==> config.mk <==
export PLATFORM = asap7
export DESIGN_NAME = movegen_sequencer
export DESIGN_NICKNAME = d
export VERILOG_FILES = /design/src/rtl/movegen_pkg.sv /design/src/rtl/movegen_sequencer_dir_pick.sv /design/src/rtl/movegen_sequencer.sv
export SDC_FILE = /design/constraint.sdc
export NUM_CORES = 1
export LEC_CHECK = 0
export BUFFER_PORTS_ARGS = -buffer_cell BUFx2_ASAP7_75t_R
export CORE_UTILIZATION = 35
export CORNER = TC
export DETAILED_ROUTE_END_ITERATION = 7
export HOLD_SLACK_MARGIN = 2.0
export PLACE_DENSITY = 0.61
export SYNTH_ARGS = -nofsm -noshare
export SYNTH_HDL_FRONTEND = slang
export SYNTH_SLANG_ARGS = --single-unit
==> constraint.sdc <==
# times in ps, capacitances in fF
create_clock -name clk -period 500 [get_ports clk]
set_input_delay 100 -clock clk [delete_from_list [all_inputs] [get_ports clk]]
set_output_delay 100 -clock clk [all_outputs]
set_load 2 [all_outputs]
==> src/rtl/movegen_pkg.sv <==
// Shared types and constants for the move-generation sequencer.
package movegen_pkg;

  // Sequencer phases for one search node.
  typedef enum logic [2:0] {
    ST_IDLE,
    ST_LOAD,
    ST_PROP,
    ST_SCAN_ADDR,
    ST_SCAN_WAIT,
    ST_EMIT,
    ST_FINISH
  } state_e;

  // Arrival direction codes; the value equals the scan_hit bit index.
  typedef enum logic [3:0] {
    DIR_U   = 4'd0,
    DIR_D   = 4'd1,
    DIR_L   = 4'd2,
    DIR_R   = 4'd3,
    DIR_UL  = 4'd4,
    DIR_UR  = 4'd5,
    DIR_DL  = 4'd6,
    DIR_DR  = 4'd7,
    DIR_UUL = 4'd8,
    DIR_UUR = 4'd9,
    DIR_LLU = 4'd10,
    DIR_RRU = 4'd11,
    DIR_DDL = 4'd12,
    DIR_DDR = 4'd13,
    DIR_LLD = 4'd14,
    DIR_RRD = 4'd15
  } dir_e;

  localparam logic WHITE = 1'b1;
  localparam logic BLACK = 1'b0;

  // Piece code that represents an empty cell; also the idle value of the load bus.
  localparam logic [5:0] EMPTY_PIECE_REG = 6'd0;

  // Last square on the board; the scan ends after it.
  localparam logic [5:0] LAST_SQ = 6'd63;

endpackage

==> src/rtl/movegen_sequencer_dir_pick.sv <==
// Lowest-set-bit priority encoder over the 16 direction hit flags.
module dir_pick
  import movegen_pkg::*;
(
  input  logic [15:0] mask_i,
  output dir_e        dir_o,
  output logic        any_o
);

  // Scan from the top down so the lowest set bit is the last one written.
  always_comb begin
    dir_o = DIR_U;
    any_o = |mask_i;
    for (int i = 15; i >= 0; i--) begin
      if (mask_i[i]) dir_o = dir_e'(i);
    end
  end

endmodule

==> src/rtl/movegen_sequencer.sv <==
// Per-node controller for the 64-cell move-generation array:
// load the board, propagate move tokens, then scan and stream moves out.
module movegen_sequencer
  import movegen_pkg::*;
#(
  parameter int PROP_CYCLES   = 8,
  parameter int PAWN_PASS_CYC = 1,
  parameter int CNT_W         = 8
) (
  input  logic             clk,
  input  logic             rst,
  input  logic             start,
  input  logic             abort,
  input  logic             side_to_move,
  output logic             busy,
  output logic             done,
  output logic [CNT_W-1:0] move_count,
  output logic [5:0]       board_rd_addr,
  input  logic [5:0]       board_rd_data,
  output logic             cell_load_en,
  output logic [5:0]       cell_load_addr,
  output logic [5:0]       cell_load_piece,
  output logic             engine_color,
  output logic             array_run,
  output logic             pawn_pass,
  output logic [5:0]       scan_addr,
  input  logic [15:0]      scan_hit,
  output logic             move_valid,
  input  logic             move_ready,
  output logic [5:0]       move_to,
  output logic [3:0]       move_dir
);

  // Move stream handshake: a move transfers on every rising edge where
  // move_valid and move_ready are both high. Once move_valid is raised,
  // move_to/move_dir hold until that transfer (or an abort withdraws it);
  // move_ready may toggle freely and is not required before valid.

  state_e           state_q, state_d;
  logic [6:0]       cnt_q, cnt_d;      // load index (0..64) or propagation cycle
  logic [5:0]       sq_q, sq_d;        // square being scanned
  logic [15:0]      mask_q, mask_d;    // directions still to emit for sq_q
  logic [CNT_W-1:0] count_q, count_d;
  logic             color_q, color_d;
  logic             advance;           // current square finished, move to next
  dir_e             pick_dir;
  logic             pick_any;

  dir_pick u_dir_pick (
    .mask_i (mask_q),
    .dir_o  (pick_dir),
    .any_o  (pick_any)
  );

  assign move_count   = count_q;
  assign engine_color = color_q;

  // State and datapath registers.
  always_ff @(posedge clk or posedge rst) begin
    if (rst) begin
      state_q <= ST_IDLE;
      cnt_q   <= '0;
      sq_q    <= '0;
      mask_q  <= '0;
      count_q <= '0;
      color_q <= BLACK;
    end else begin
      state_q <= state_d;
      cnt_q   <= cnt_d;
      sq_q    <= sq_d;
      mask_q  <= mask_d;
      count_q <= count_d;
      color_q <= color_d;
    end
  end

  // Next-state and output decode; abort overrides everything at the end.
  always_comb begin
    state_d         = state_q;
    cnt_d           = cnt_q;
    sq_d            = sq_q;
    mask_d          = mask_q;
    count_d         = count_q;
    color_d         = color_q;
    advance         = 1'b0;
    busy            = (state_q != ST_IDLE);
    done            = 1'b0;
    board_rd_addr   = '0;
    cell_load_en    = 1'b0;
    cell_load_addr  = '0;
    cell_load_piece = EMPTY_PIECE_REG;
    array_run       = 1'b0;
    pawn_pass       = 1'b0;
    scan_addr       = '0;
    move_valid      = 1'b0;
    move_to         = '0;
    move_dir        = '0;

    unique case (state_q)
      ST_IDLE: begin
        if (start && !abort) begin
          color_d = side_to_move ? WHITE : BLACK;
          count_d = '0;
          cnt_d   = '0;
          state_d = ST_LOAD;
        end
      end

      // Read address leads the cell write by one cycle (memory latency).
      ST_LOAD: begin
        if (!cnt_q[6]) board_rd_addr = cnt_q[5:0];
        if (cnt_q != 7'd0) begin
          cell_load_en    = 1'b1;
          cell_load_addr  = cnt_q[5:0] - 6'd1;
          cell_load_piece = board_rd_data;
        end
        if (cnt_q == 7'd64) begin
          cnt_d   = '0;
          state_d = ST_PROP;
        end else begin
          cnt_d = cnt_q + 7'd1;
        end
      end

      ST_PROP: begin
        array_run = 1'b1;
        pawn_pass = (cnt_q == 7'(PAWN_PASS_CYC));
        if (cnt_q == 7'(PROP_CYCLES - 1)) begin
          cnt_d   = '0;
          sq_d    = '0;
          state_d = ST_SCAN_ADDR;
        end else begin
          cnt_d = cnt_q + 7'd1;
        end
      end

      ST_SCAN_ADDR: begin
        scan_addr = sq_q;
        state_d   = ST_SCAN_WAIT;
      end

      ST_SCAN_WAIT: begin
        scan_addr = sq_q;
        mask_d    = scan_hit;
        if (scan_hit == 16'h0) advance = 1'b1;
        else                   state_d = ST_EMIT;
      end

      ST_EMIT: begin
        scan_addr  = sq_q;
        move_valid = pick_any;
        move_to    = sq_q;
        move_dir   = pick_dir;
        if (!pick_any) begin
          advance = 1'b1;
        end else if (move_ready) begin
          mask_d = mask_q & ~(16'h0001 << pick_dir);
          if (count_q != {CNT_W{1'b1}}) count_d = count_q + 1'b1;
          if (mask_d == 16'h0) advance = 1'b1;
        end
      end

      ST_FINISH: begin
        done    = 1'b1;
        state_d = ST_IDLE;
      end

      default: state_d = ST_IDLE;
    endcase

    if (advance) begin
      if (sq_q == LAST_SQ) begin
        state_d = ST_FINISH;
      end else begin
        sq_d    = sq_q + 6'd1;
        state_d = ST_SCAN_ADDR;
      end
    end

    // Abort withdraws every strobe this cycle and freezes the counters.
    if (abort && state_q != ST_IDLE) begin
      state_d         = ST_IDLE;
      cnt_d           = cnt_q;
      sq_d            = sq_q;
      mask_d          = mask_q;
      count_d         = count_q;
      done            = 1'b0;
      board_rd_addr   = '0;
      cell_load_en    = 1'b0;
      cell_load_addr  = '0;
      cell_load_piece = EMPTY_PIECE_REG;
      array_run       = 1'b0;
      pawn_pass       = 1'b0;
      scan_addr       = '0;
      move_valid      = 1'b0;
      move_to         = '0;
      move_dir        = '0;
    end
  end

endmodule

==> Word level (Yosys, flattened, before mapping) <==
Cells that the tools add are included.
{ "totals": {"regBits": 41, "latch_bits": 0, "mem_bits_rw": 0, "romBits": 0, "input_bits": 28, "out_inout_bits": 49, "elab_cells": 124, "n_memories": 0} }
{ "op_classes": {"addsub": 4, "mul": 0, "n_div": 0, "n_lt_le_gt_ge": 0, "n_eq_ne": 20, "n_shift": 1, "muxes": 72, "bitwise": 3, "reduce_logical": 18} }
{ "ops": {"columns": ["op", "n"], "rows": [
  ["6-bit 2-to-1 mux", 17],
  ["4-bit 2-to-1 mux", 18],
  ["16-bit logical NOT", 2],
  ["16-bit 2-to-1 mux", 2],
  ["8-bit 2-to-1 mux", 4],
  ["16-bit one-hot mux with 2 select lines", 1],
  ["3-bit 2-to-1 mux", 7],
  ["7-bit 2-to-1 mux", 3],
  ["7-bit one-hot mux with 3 select lines", 1],
  ["3-bit one-hot mux with 6 select lines", 1],
  ["16-bit AND", 1],
  ["1-bit 2-to-1 mux", 16],
  ["4-bit != test (second input constant)", 4],
  ["16-bit inverter", 1],
  ["8-bit one-hot mux with 2 select lines", 1],
  ["16-bit OR reduction", 1],
  ["1-bit by 4-bit << shifter with 16-bit output (first input constant)", 1],
  ["3-bit equality test (second input constant)", 3],
  ["8-bit by 1-bit adder with 8-bit output (second input constant)", 1],
  ["2-bit != test (second input constant)", 4],
  ["8-bit != test (second input constant)", 1],
  ["7-bit by 1-bit adder with 7-bit output (second input constant)", 1],
  ["7-bit by 1-bit equality test with 1-bit output (second input constant)", 1],
  ["7-bit by 3-bit equality test with 1-bit output (second input constant)", 1],
  ["21 further kinds", 25]
]} }

==> Longest topological paths before layout <==
Gate-level depths: netlist of run 1.
{ "depth": {"depth_word": 26, "depth_mapped": 13, "ltp_nobuf": 10} }

==> By module <==
Synthesis of run 1 repeated with hierarchy kept, for this count alone.
{ "unflattened": {"hier_cells": 439, "hier_area_um2": 52.036} }
{ "modules_own_cells": {"columns": ["module", "n_inst", "cells_per_inst", "area_each_um2", "seq_area_each_um2"], "rows": [
  ["movegen_sequencer", 1, 403, 48.989, 15.542],
  ["dir_pick", 1, 36, 3.047, 0.000]
]} }

==> Worst setup path after synthesis of run 1 <==
Ideal clock, no wire load.
{ "synth_path": {"path_kind": "reg2reg", "from": "register mask_q[1]", "to": "register state_q[0]", "setup_ps": 21.7, "arrival_ps": 388.8, "required_time_ps": 478.3, "path_slack_ps": 89.5, "stages_incl_launch_ff": 13, "path_buffers": 2, "synth_period_minus_slack_ps": 410.5, "cell_sequence": "DFFASRHQNx1 -> NAND2x1 -> OR4x1 -> OA211x2 -> BUFx6f -> NOR2x2 -> AO21x1 -> AND5x1 -> AND4x1 -> AO21x2 -> BUFx6f -> AO21x1 -> AO32x1"} }
{ "synth_via": {"elab_chain_cells": 12, "elab_cells_between_ends": 19, "cone_classes": "5 x eq/ne; 1 x shift; 8 x mux; 2 x bitwise; 3 x reduce/logical"} }
{ "synth_lines": {"columns": ["item", "line_no", "text"], "rows": [
  ["start, declared", "movegen_sequencer.sv:42", "logic [15:0] mask_q, mask_d;"],
  ["start signal, assigned", "movegen_sequencer.sv:71", "mask_q <= mask_d;"],
  ["4-bit 2-to-1 mux (2 in a row)", "movegen_sequencer_dir_pick.sv:15", "if (mask_i[i]) dir_o = dir_e'(i);"],
  ["1-bit by 4-bit << shifter with 16-bit output", "movegen_sequencer.sv:157", "mask_d = mask_q & ~(16'h0001 << pick_dir);"],
  ["16-bit inverter", "movegen_sequencer.sv:157", null],
  ["16-bit AND", "movegen_sequencer.sv:157", null],
  ["16-bit logical NOT", "movegen_sequencer.sv:159", "if (mask_d == 16'h0) advance = 1'b1;"],
  ["1-bit 2-to-1 mux", "movegen_sequencer.sv:159", null],
  ["1-bit 2-to-1 mux", "movegen_sequencer.sv:156", "end else if (move_ready) begin"],
  ["1-bit 2-to-1 mux (*)", "movegen_sequencer.sv:154", "if (!pick_any) begin"],
  ["1-bit one-hot mux with 2 select lines (*)", "movegen_sequencer.sv:99", "unique case (state_q)"],
  ["4-bit != test (no line), or another cell as far along", null, null],
  ["5-bit AND reduction (no line) or 3-bit 2-to-1 mux (tied branches)", null, null],
  ["end signal, assigned", "movegen_sequencer.sv:68", "state_q <= state_d;"],
  ["end, declared", "movegen_sequencer.sv:39", "state_e state_q, state_d;"]
]} }
Mark *: on every way between the ends. The rest lies on a longest branch, timed or not.
A chain may end at the register's enable or synchronous reset.

==> Worst setup path in the final report of run 1 <==
{ "layout_path": {"from": "register mask_q[1]", "to": "register state_q[1]"} }
The elaborated chain is that of the path after synthesis.

==> metrics.md, run 1 <==
| Metric | Value |
|---|---|
| Result of the run | `completed` |
| Fin nets | `about 540` |
| Final clock period utilization by the worst path | `0.900` |
| Vias in the first global route | `between 3,000 and 4,000` |
| Post-CTS setup buffers | `0` |
| Post-synth top area cell | `DFFASRHQNx1_ASAP7_75t_R` |
| R2r worst-path depth | `10` |
| Overall routing resource usage | `0.0770` |
| Kind of end point of the critical path | `register` |
| First-pass detailed-route iteration total | `4` |
| Depth of the worst hold-timing path | `1` |
| Last weighted congestion value of the routability-driven placer | `0.573` |
| FF+latch count, synth | `41` |
| Max-capacitance violation count | `0` |
| Iteration-0 DRC count of the detailed router | `a little over 40` |
| Clock latency of the later-clocked register in the worst-skew pair | `~59 ps` |
| Global routing usage on M2 | `0.171` |
| Clock input transition at the sequential cells of the worst setup and hold paths | `22 ps` |
| Die footprint | `193 um2` |
| Global-route wire length before repair | `1920 um` |
| Buffer cell driving the clock tree root | `BUFx4_ASAP7_75t_R` |
| Largest family of logic cells by synthesized area | `simple AND/OR/NAND/NOR gates` |
| Number of pins exceeding their max-slew limit in the final report | `0` |
| H-tree depth | `2` |
| Worst max-slew margin expressed relative to the limit | `0.330` |
| Type of the most critical hold path | `reg2reg` |
| Terminating pin of the worst hold path | `cnt_q[6]` |
| Worst-margin pin slew | `around 210 ps` |
| Post-DR vias/cell | `7.03` |
| Diodes inserted | `0` |
| Mean Syn Cell Area | `about 0.12 um2` |
| TritonCTS sink count | `slightly above 40` |
| Dominant cell type by count on the critical path | `AO21x1_ASAP7_75t_R` |
| Period minus WS final | `450 ps` |
| Power density of the placed cells | `approximately 10,000 nW/um2` |
| Number of vias after detailed routing | `between 4,000 and 5,000` |
| Critical path's largest stage delay | `~80 ps` |
| Sum Neg Setup Slack | `0 ps` |
| Fraction of M3 tracks used by global routing | `0.154` |
| Total leakage power | `about 46 nW` |
| Worst R2R Start | `mask_q[1]` |
| Global-route layer with the greatest usage | `M2` |
| Share of post-route cells with drive strength above 1 | `0.340` |
| Core Footprint | `between 100 and 150 um2` |
| Number of clock buffers inserted by TritonCTS | `5` |
| Number of warnings issued by yosys | `1` |
| Setup violation total in the final timing report | `0` |
| Layout Skew | `4.77 ps` |
| Register-to-Register Setup Slack | `about 50 ps` |
| Residual DRC | `0` |
| Peak clock frequency supported by timing | `2220 MHz` |
| Synth cell types | `37` |
| Startpoint of the lowest-slack hold path | `cnt_q[6]` |
| WHS | `roughly 60 ps` |
| Fraction of M4 tracks used by global routing | `0.0261` |
| Fraction of the yosys area taken by sequential cells | `0.313` |
| Clock tree from TritonCTS | `done` |
| Clock buffer depth | `2` |
| Antenna violation net count after detailed routing | `0` |
| Final HPWL from detailed placement | `948 um` |
| Peak supply drop | `approximately 2.2 mV` |
| Post-route cell area | `between 50 and 60 um2` |
| Area share of the leading cell type in the synthesized netlist | `0.313` |
| Compound-Gate Fraction of Synth Area | `0.284` |
| Setup repair after global routing missed its margin | `false` |
| Simple-gate area share of the yosys netlist | `0.314` |
| Slowest cell on the critical path | `DFFASRHQNx1_ASAP7_75t_R` |
| Count of final hold-check violations | `0` |
| Reg2Reg Capture Point | `state_q[1]` |
| Detailed-route wire length | `between 1000 and 1500 um` |
| Placement Rows | `between 40 and 50` |
| Initial core utilization | `0.361` |
| Gate count of the mapped netlist | `slightly above 400` |
| Worst path arrival time | `between 400 and 500 ps` |
| Type of the setup path with the least slack | `reg2reg` |
| Critical path cell sequence | `NAND2x1 -> OR4x1 -> OA211x2 -> NOR2x1 -> AO21x1 -> AND5x1 -> AND4x1 -> AO21x2 -> OR2x2 -> AO21x1` |
| Top fanout value on the critical path | `13` |
| Post-cts sizing count | `0` |
| Congestion Overflow GR | `0` |
| I/O pins | `77` |
| Synth top area cells | `DFFASRHQNx1_ASAP7_75t_R, AO21x1_ASAP7_75t_R, OA21x2_ASAP7_75t_R` |
| Number of input and output port buffers inserted | `76` |
| Die Y-Extent | `around 14 um` |
| Worst EP required | `543 ps` |
| Commonest cells after routing, fill and taps aside | `BUFx2_ASAP7_75t_R, INVx1_ASAP7_75t_R, DFFASRHQNx1_ASAP7_75t_R, TIEHIx1_ASAP7_75t_R, AO21x1_ASAP7_75t_R` |
| Category of the worst setup path launch point | `register` |
| Area added between synthesis and finish | `18.2%` |
| Adder-cell share of the synthesized area | `0` |
| Xor and xnor area share after synthesis | `0.00647` |
| Pin count of the biggest net entering global routing | `25` |
| Post-CTS Hold Fix Bufs | `0` |
| Die Span X | `13.9 um` |
| Cell area after synthesis | `between 40 and 50 um2` |
| Routed length per placed instance | `2.00 um` |
| Post-layout total power | `589 uW` |
| Total cell area at the placement stage | `slightly below 60 um2` |
| Most frequent standard cell in the layout excluding fill and tap cells | `BUFx2_ASAP7_75t_R` |
## report_power, final
part           internal [mW]  switching (mW)
Combinational          0.165           0.194
Sequential             0.121          0.0508
Clock                 0.0268          0.0311
## per-stage QoR
step | util | setup WS, ps | cells
after floorplan | - | 89.5 | 449
after global placement | 0.421 | 61.2 | 593
after detailed placement | 0.421 | 54.9 | 593
after CTS | 0.427 | 54.7 | 600
after global routing | 0.427 | 36.4 | 600
final | 0.427 | 50.2 | 600
## area by class of cell
cell class / instances / area [um2]
fill: 754 / 78.7
multi-input combinational: 299 / 30.0
sequential: 41 / 15.5
timing repair buffer: 83 / 6.15
tap: 86 / 2.51
inverter: 43 / 1.91
tie: 41 / 1.79
clock buffer: 7 / 0.758
## cell families after synthesis
logic type      after synthesis
simple gates                168
compound gates              129
flops                        41
buf+inv                      68
other cells                   1
xor+xnor                      2
## layer usage
layer,share of wire,routed length [um]
M7,0,0
M4,0.10,122
M2,0.38,449
M5,0.038,46
M3,0.48,578
M6,0,0
## worst max-delay path by stage
stage / start / to / cells after the start
2_1_floorplan: mask_q[1] / state_q[0] / 12
3_3_place_gp: mask_q[1] / sq_q[3] / 10
3_5_place_dp: mask_q[1] / sq_q[3] / 10
4_1_cts: state_q[1] / cell_load_piece[1] / 6
5_1_grt: mask_q[1] / sq_q[4] / 10
6_report: mask_q[1] / state_q[1] / 10
## cell usage after synthesis
library cell and number:
AND2x2_ASAP7_75t_R 26, AND3x1_ASAP7_75t_R 23, AND4x1_ASAP7_75t_R 9, AND4x2_ASAP7_75t_R 1, AND5x1_ASAP7_75t_R 2, AO21x1_ASAP7_75t_R 40, AO21x2_ASAP7_75t_R 1, AO22x1_ASAP7_75t_R 5
AO32x1_ASAP7_75t_R 8, AOI211x1_ASAP7_75t_R 3, AOI21x1_ASAP7_75t_R 18, AOI221x1_ASAP7_75t_R 1, AOI22x1_ASAP7_75t_R 1, BUFx2_ASAP7_75t_R 17, BUFx3_ASAP7_75t_R 4, BUFx4f_ASAP7_75t_R 1
BUFx6f_ASAP7_75t_R 3, DFFASRHQNx1_ASAP7_75t_R 41, INVx1_ASAP7_75t_R 41, INVx2_ASAP7_75t_R 2, NAND2x1_ASAP7_75t_R 25, NAND2x2_ASAP7_75t_R 1, NAND3x1_ASAP7_75t_R 1, NOR2x1_ASAP7_75t_R 27
NOR2x2_ASAP7_75t_R 1, NOR3x1_ASAP7_75t_R 3, OA211x2_ASAP7_75t_R 8, OA21x2_ASAP7_75t_R 24, OA22x2_ASAP7_75t_R 4, OAI21x1_ASAP7_75t_R 13, OAI22x1_ASAP7_75t_R 3, OR2x2_ASAP7_75t_R 15
OR3x1_ASAP7_75t_R 21, OR4x1_ASAP7_75t_R 10, OR5x1_ASAP7_75t_R 3, TIEHIx1_ASAP7_75t_R 1, XNOR2x2_ASAP7_75t_R 2
## registers in the layout, summed over array words and instances (netlist names)
signal,count
sq_q,6
cnt_q,7
state_q,3
engine_color,1
move_count,8
mask_q,16
## worst max-delay path, delay by kind of cell (launching register included)
family,cells,cell delay (ps)
AOI/OAI and AO/OA,4,144
DFF,1,79
and+or+nand+nor,6,209
No activity file was read; power rests on OpenSTA's default activity.
==> inputs of run 2 (changes only) <==
--- a/config.mk
+++ b/config.mk
@@ -5,6 +5,7 @@
 export SDC_FILE = /design/constraint.sdc
 export NUM_CORES = 1
 export LEC_CHECK = 0
+export ABC_AREA = 1
 export BUFFER_PORTS_ARGS = -buffer_cell BUFx2_ASAP7_75t_R
 export CORE_UTILIZATION = 35
 export CORNER = TC
@@ -13,4 +14,6 @@
 export PLACE_DENSITY = 0.61
 export SYNTH_ARGS = -nofsm -noshare
 export SYNTH_HDL_FRONTEND = slang
+export SYNTH_HIERARCHICAL = 1
+export SYNTH_MINIMUM_KEEP_SIZE = 0
 export SYNTH_SLANG_ARGS = --single-unit
==> metrics.md, run 2 <==
| Metric | Value |
|---|---|
| Wire length on M2 | `461 um (was 449 um)` |
| Area added between synthesis and finish | `18.5% (was 18.2%)` |
| Number of pins exceeding their max-slew limit in the final report | `0 (unchanged)` |
| Most used standard cell by instance count after synthesis | `INVx1_ASAP7_75t_R` |
| Number of vias after detailed routing | `4,403 (was 4,216)` |
| Diodes inserted | `0 (unchanged)` |
| Area share of the leading cell type in the synthesized netlist | `0.278 (was 0.313)` |
| Setup repair after global routing missed its margin | `false (unchanged)` |
| WHS | `56.5 ps (was 59.5 ps)` |
| Non-filler instance count after layout | `683 (was 600)` |
| Overall routing resource usage | `0.0721 (was 0.0770)` |
| Type of the most critical hold path | `reg2reg (unchanged)` |
| Top reg by flops | `mask_q (unchanged)` |
| Detailed-route wire length | `1250 um (was 1200 um)` |
| Amount of wire on M3 after detailed routing | `638 um (was 578 um)` |
| Buffer cell driving the clock tree root | `BUFx4_ASAP7_75t_R (unchanged)` |
| Clock input transition at the sequential cells of the worst setup and hold paths | `25 ps (was 22 ps)` |
| Slowest cell on the critical path | `DFFASRHQNx1_ASAP7_75t_R (unchanged)` |
| Placement Rows | `46 (was 43)` |
| Post-synth top area cell | `DFFASRHQNx1_ASAP7_75t_R (unchanged)` |
| Vias in the first global route | `4,249 (was 3,867)` |
| Iteration-0 DRC count of the detailed router | `92 (was 41)` |
| Pin count of the biggest net entering global routing | `42 (was 25)` |
| Fill cell total of the finished layout | `860 (was 754)` |
| Least setup slack across all paths after layout | `23.6 ps (was 50.2 ps)` |
| Async SR Flop Fraction | `1.00 (unchanged)` |
| Number of warnings issued by yosys | `33 (was 1)` |
| I/O pins | `77 (unchanged)` |
| Worst EP required | `539 ps (was 543 ps)` |
| Final clock period utilization by the worst path | `0.953 (was 0.900)` |
| Period minus WS final | `476 ps (was 450 ps)` |
| Antenna violation net count after detailed routing | `0 (unchanged)` |
| Critical path's largest stage delay | `59 ps (was 79 ps)` |
| Max-capacitance violation count | `0 (unchanged)` |
| Fraction of the yosys area taken by sequential cells | `0.278 (was 0.313)` |
| Clock latency of the later-clocked register in the worst-skew pair | `58 ps (was 59 ps)` |
| Die Span X | `14.6 um (was 13.9 um)` |
| Peak clock frequency supported by timing | `2100 MHz (was 2220 MHz)` |
| Peak supply drop | `2.47 mV (was 2.23 mV)` |
| Power density of the placed cells | `9700 nW/um2 (was 10,000 nW/um2)` |
| Dominant cell type by count on the critical path | `OAI21x1_ASAP7_75t_R (was AO21x1_ASAP7_75t_R)` |
| Total M4 wirelength after detailed routing | `84 um (was 122 um)` |
| Worst-margin pin slew | `133 ps (was 214 ps)` |
| Number of flip-flops in the largest register | `16 (unchanged)` |
| Worst path arrival time | `516 ps (was 493 ps)` |
| Initial core utilization | `0.358 (was 0.361)` |
| Congestion Overflow GR | `0 (unchanged)` |
| Most frequent standard cell in the layout excluding fill and tap cells | `BUFx2_ASAP7_75t_R (unchanged)` |
| Type of the setup path with the least slack | `reg2reg (unchanged)` |
| Post-Place Worst Slack | `17.3 ps (was 54.9 ps)` |
| Fin nets | `618 (was 542)` |
| Post-route cell area | `66.3 um2 (was 58.6 um2)` |
| FF+latch count, synth | `41 (unchanged)` |
| First-pass detailed-route iteration total | `4 (unchanged)` |
| Sum Neg Setup Slack | `0 ps (unchanged)` |
| Core Footprint | `156 um2 (was 137 um2)` |
| Global-route wire length before repair | `2000 um (was 1920 um)` |
| Synth cell types | `38 (was 37)` |
| Layout Skew | `3.78 ps (was 4.77 ps)` |
| TritonCTS sink count | `41 (unchanged)` |
| Number of clock buffers inserted by TritonCTS | `5 (unchanged)` |
| Commonest cells in the synthesized netlist | `INVx1_ASAP7_75t_R, NOR2x1_ASAP7_75t_R, DFFASRHQNx1_ASAP7_75t_R, OAI21x1_ASAP7_75t_R, AND3x1_ASAP7_75t_R (was DFFASRHQNx1_ASAP7_75t_R, INVx1_ASAP7_75t_R, AO21x1_ASAP7_75t_R, NOR2x1_ASAP7_75t_R, AND2x2_ASAP7_75t_R)` |
| Number of input and output port buffers inserted | `76 (unchanged)` |
| Count of final hold-check violations | `0 (unchanged)` |
| Category of the worst setup path launch point | `register (unchanged)` |
| Result of the run | `completed (unchanged)` |
| Clock buffer depth | `2 (unchanged)` |
| Final HPWL from detailed placement | `1010 um (was 948 um)` |
| Post-synth top flop | `DFFASRHQNx1_ASAP7_75t_R (unchanged)` |
| H-tree depth | `2 (unchanged)` |
| Share of post-route cells with drive strength above 1 | `0.332 (was 0.340)` |
| Synth top area cells | `DFFASRHQNx1_ASAP7_75t_R, NOR2x1_ASAP7_75t_R, OAI21x1_ASAP7_75t_R (was DFFASRHQNx1_ASAP7_75t_R, AO21x1_ASAP7_75t_R, OA21x2_ASAP7_75t_R)` |
| Total leakage power | `53.8 nW (was 46.5 nW)` |
| Residual DRC | `0 (unchanged)` |
| Last weighted congestion value of the routability-driven placer | `0.537 (was 0.573)` |
| Kind of end point of the critical path | `register (unchanged)` |
| Post-layout util | `0.424 (was 0.427)` |
| Mean Syn Cell Area | `0.119 um2 (was 0.121 um2)` |
| Die Y-Extent | `14.6 um (was 13.9 um)` |
| Worst max-slew margin expressed relative to the limit | `0.584 (was 0.330)` |
| Commonest cells after routing, fill and taps aside | `BUFx2_ASAP7_75t_R, INVx1_ASAP7_75t_R, NOR2x1_ASAP7_75t_R (was BUFx2_ASAP7_75t_R, INVx1_ASAP7_75t_R, DFFASRHQNx1_ASAP7_75t_R, TIEHIx1_ASAP7_75t_R, AO21x1_ASAP7_75t_R)` |
| Cells after DPL | `674 (was 593)` |
| Critical path cell sequence | `INVx1 -> INVx1 -> OA211x2 -> OA211x2 -> OAI21x1 -> AOI211x1 -> BUFx6f -> NAND2x2 -> NOR2x1 -> AOI21x1 -> NOR2x1 -> NAND3x1 -> NOR2x1 -> AOI21x1 -> OAI21x1 -> OAI21x1 -> BUFx6f -> NAND2x2 -> OAI21x1 (was NAND2x1 -> OR4x1 -> OA211x2 -> NOR2x1 -> AO21x1 -> AND5x1 -> AND4x1 -> AO21x2 -> OR2x2 -> AO21x1)` |
| Setup violation total in the final timing report | `0 (unchanged)` |
| Total cell area at the placement stage | `65.1 um2 (was 57.9 um2)` |
| Gate count of the mapped netlist | `471 (was 409)` |
| Routed length per placed instance | `1.82 um (was 2.00 um)` |
| Cell area after synthesis | `55.9 um2 (was 49.6 um2)` |
| Post-layout total power | `643 uW (was 589 uW)` |
| Post-DR vias/cell | `6.45 (was 7.03)` |
| Top fanout value on the critical path | `10 (was 13)` |
| Die footprint | `214 um2 (was 193 um2)` |
| Clock tree from TritonCTS | `done (unchanged)` |
[run 2: where the power goes]
part / internal (mW) / leakage, nW / switching [mW]
sequential: 0.112 / 6.42 / 0.0215
clock: 0.0398 / 1.38 / 0.0324
combinational: 0.156 / 46.0 / 0.281
[run 2: what timing repair did]
action,in CTS,in global routing
gates resized for setup,0,0
hold buffers,0,0
setup endpoints to repair,0,6
setup buffers,0,1
[run 2: worst max-delay path, delay by kind of cell (launching register included)]
family          cells  cell delay (ps)
buf+inv             4              105
compound gates      9              182
flops               1               59
simple gates        6              106
[run 2: final timing paths]
check / startpoint / slack (ps) / cells past startpoint / endpoint
min reg2reg: mask_q[4] / 57 / 1 / mask_q[4]
max reg2reg: mask_q[13] / 24 / 19 / sq_q[1]
min: mask_q[4] / 57 / 1 / mask_q[4]
min in group asynchronous: rst / 80 / 3 / mask_q[12]
max in group asynchronous: rst / 383 / 3 / cnt_q[5]
max: mask_q[13] / 24 / 19 / sq_q[1]
[run 2: layout make-up]
class	instances	area, um2	area share
repair buffers	89	6.91	0.104
well taps	92	2.68	0.0405
multi-input cells	323	33.8	0.509
inverters	89	4.52	0.0682
flip-flops and latches	41	15.5	0.234
tie cells	41	1.79	0.0271
clock buffers	8	1.06	0.0161
[run 2: routing by layer]
metal,up-vias,global-route usage,part of all wire
M7,-,0,0
M6,0,0,0
M5,0,0.0246,0.048
M4,63,0.0190,0.067
M3,213,0.155,0.51
M2,2383,0.150,0.37
M1,1744,-,-
[run 2: kinds of logic (layout without fill, tap and decap cells)]
kind of cell / count (synthesis) / in the layout / share of synthesized area
buf+inv: 106 / 186 / 0.118
simple gates: 194 / 194 / 0.342
other cells: 1 / 41 / 0.000782
flops: 41 / 41 / 0.278
xor+xnor: 2 / 2 / 0.00573
compound gates: 127 / 127 / 0.256
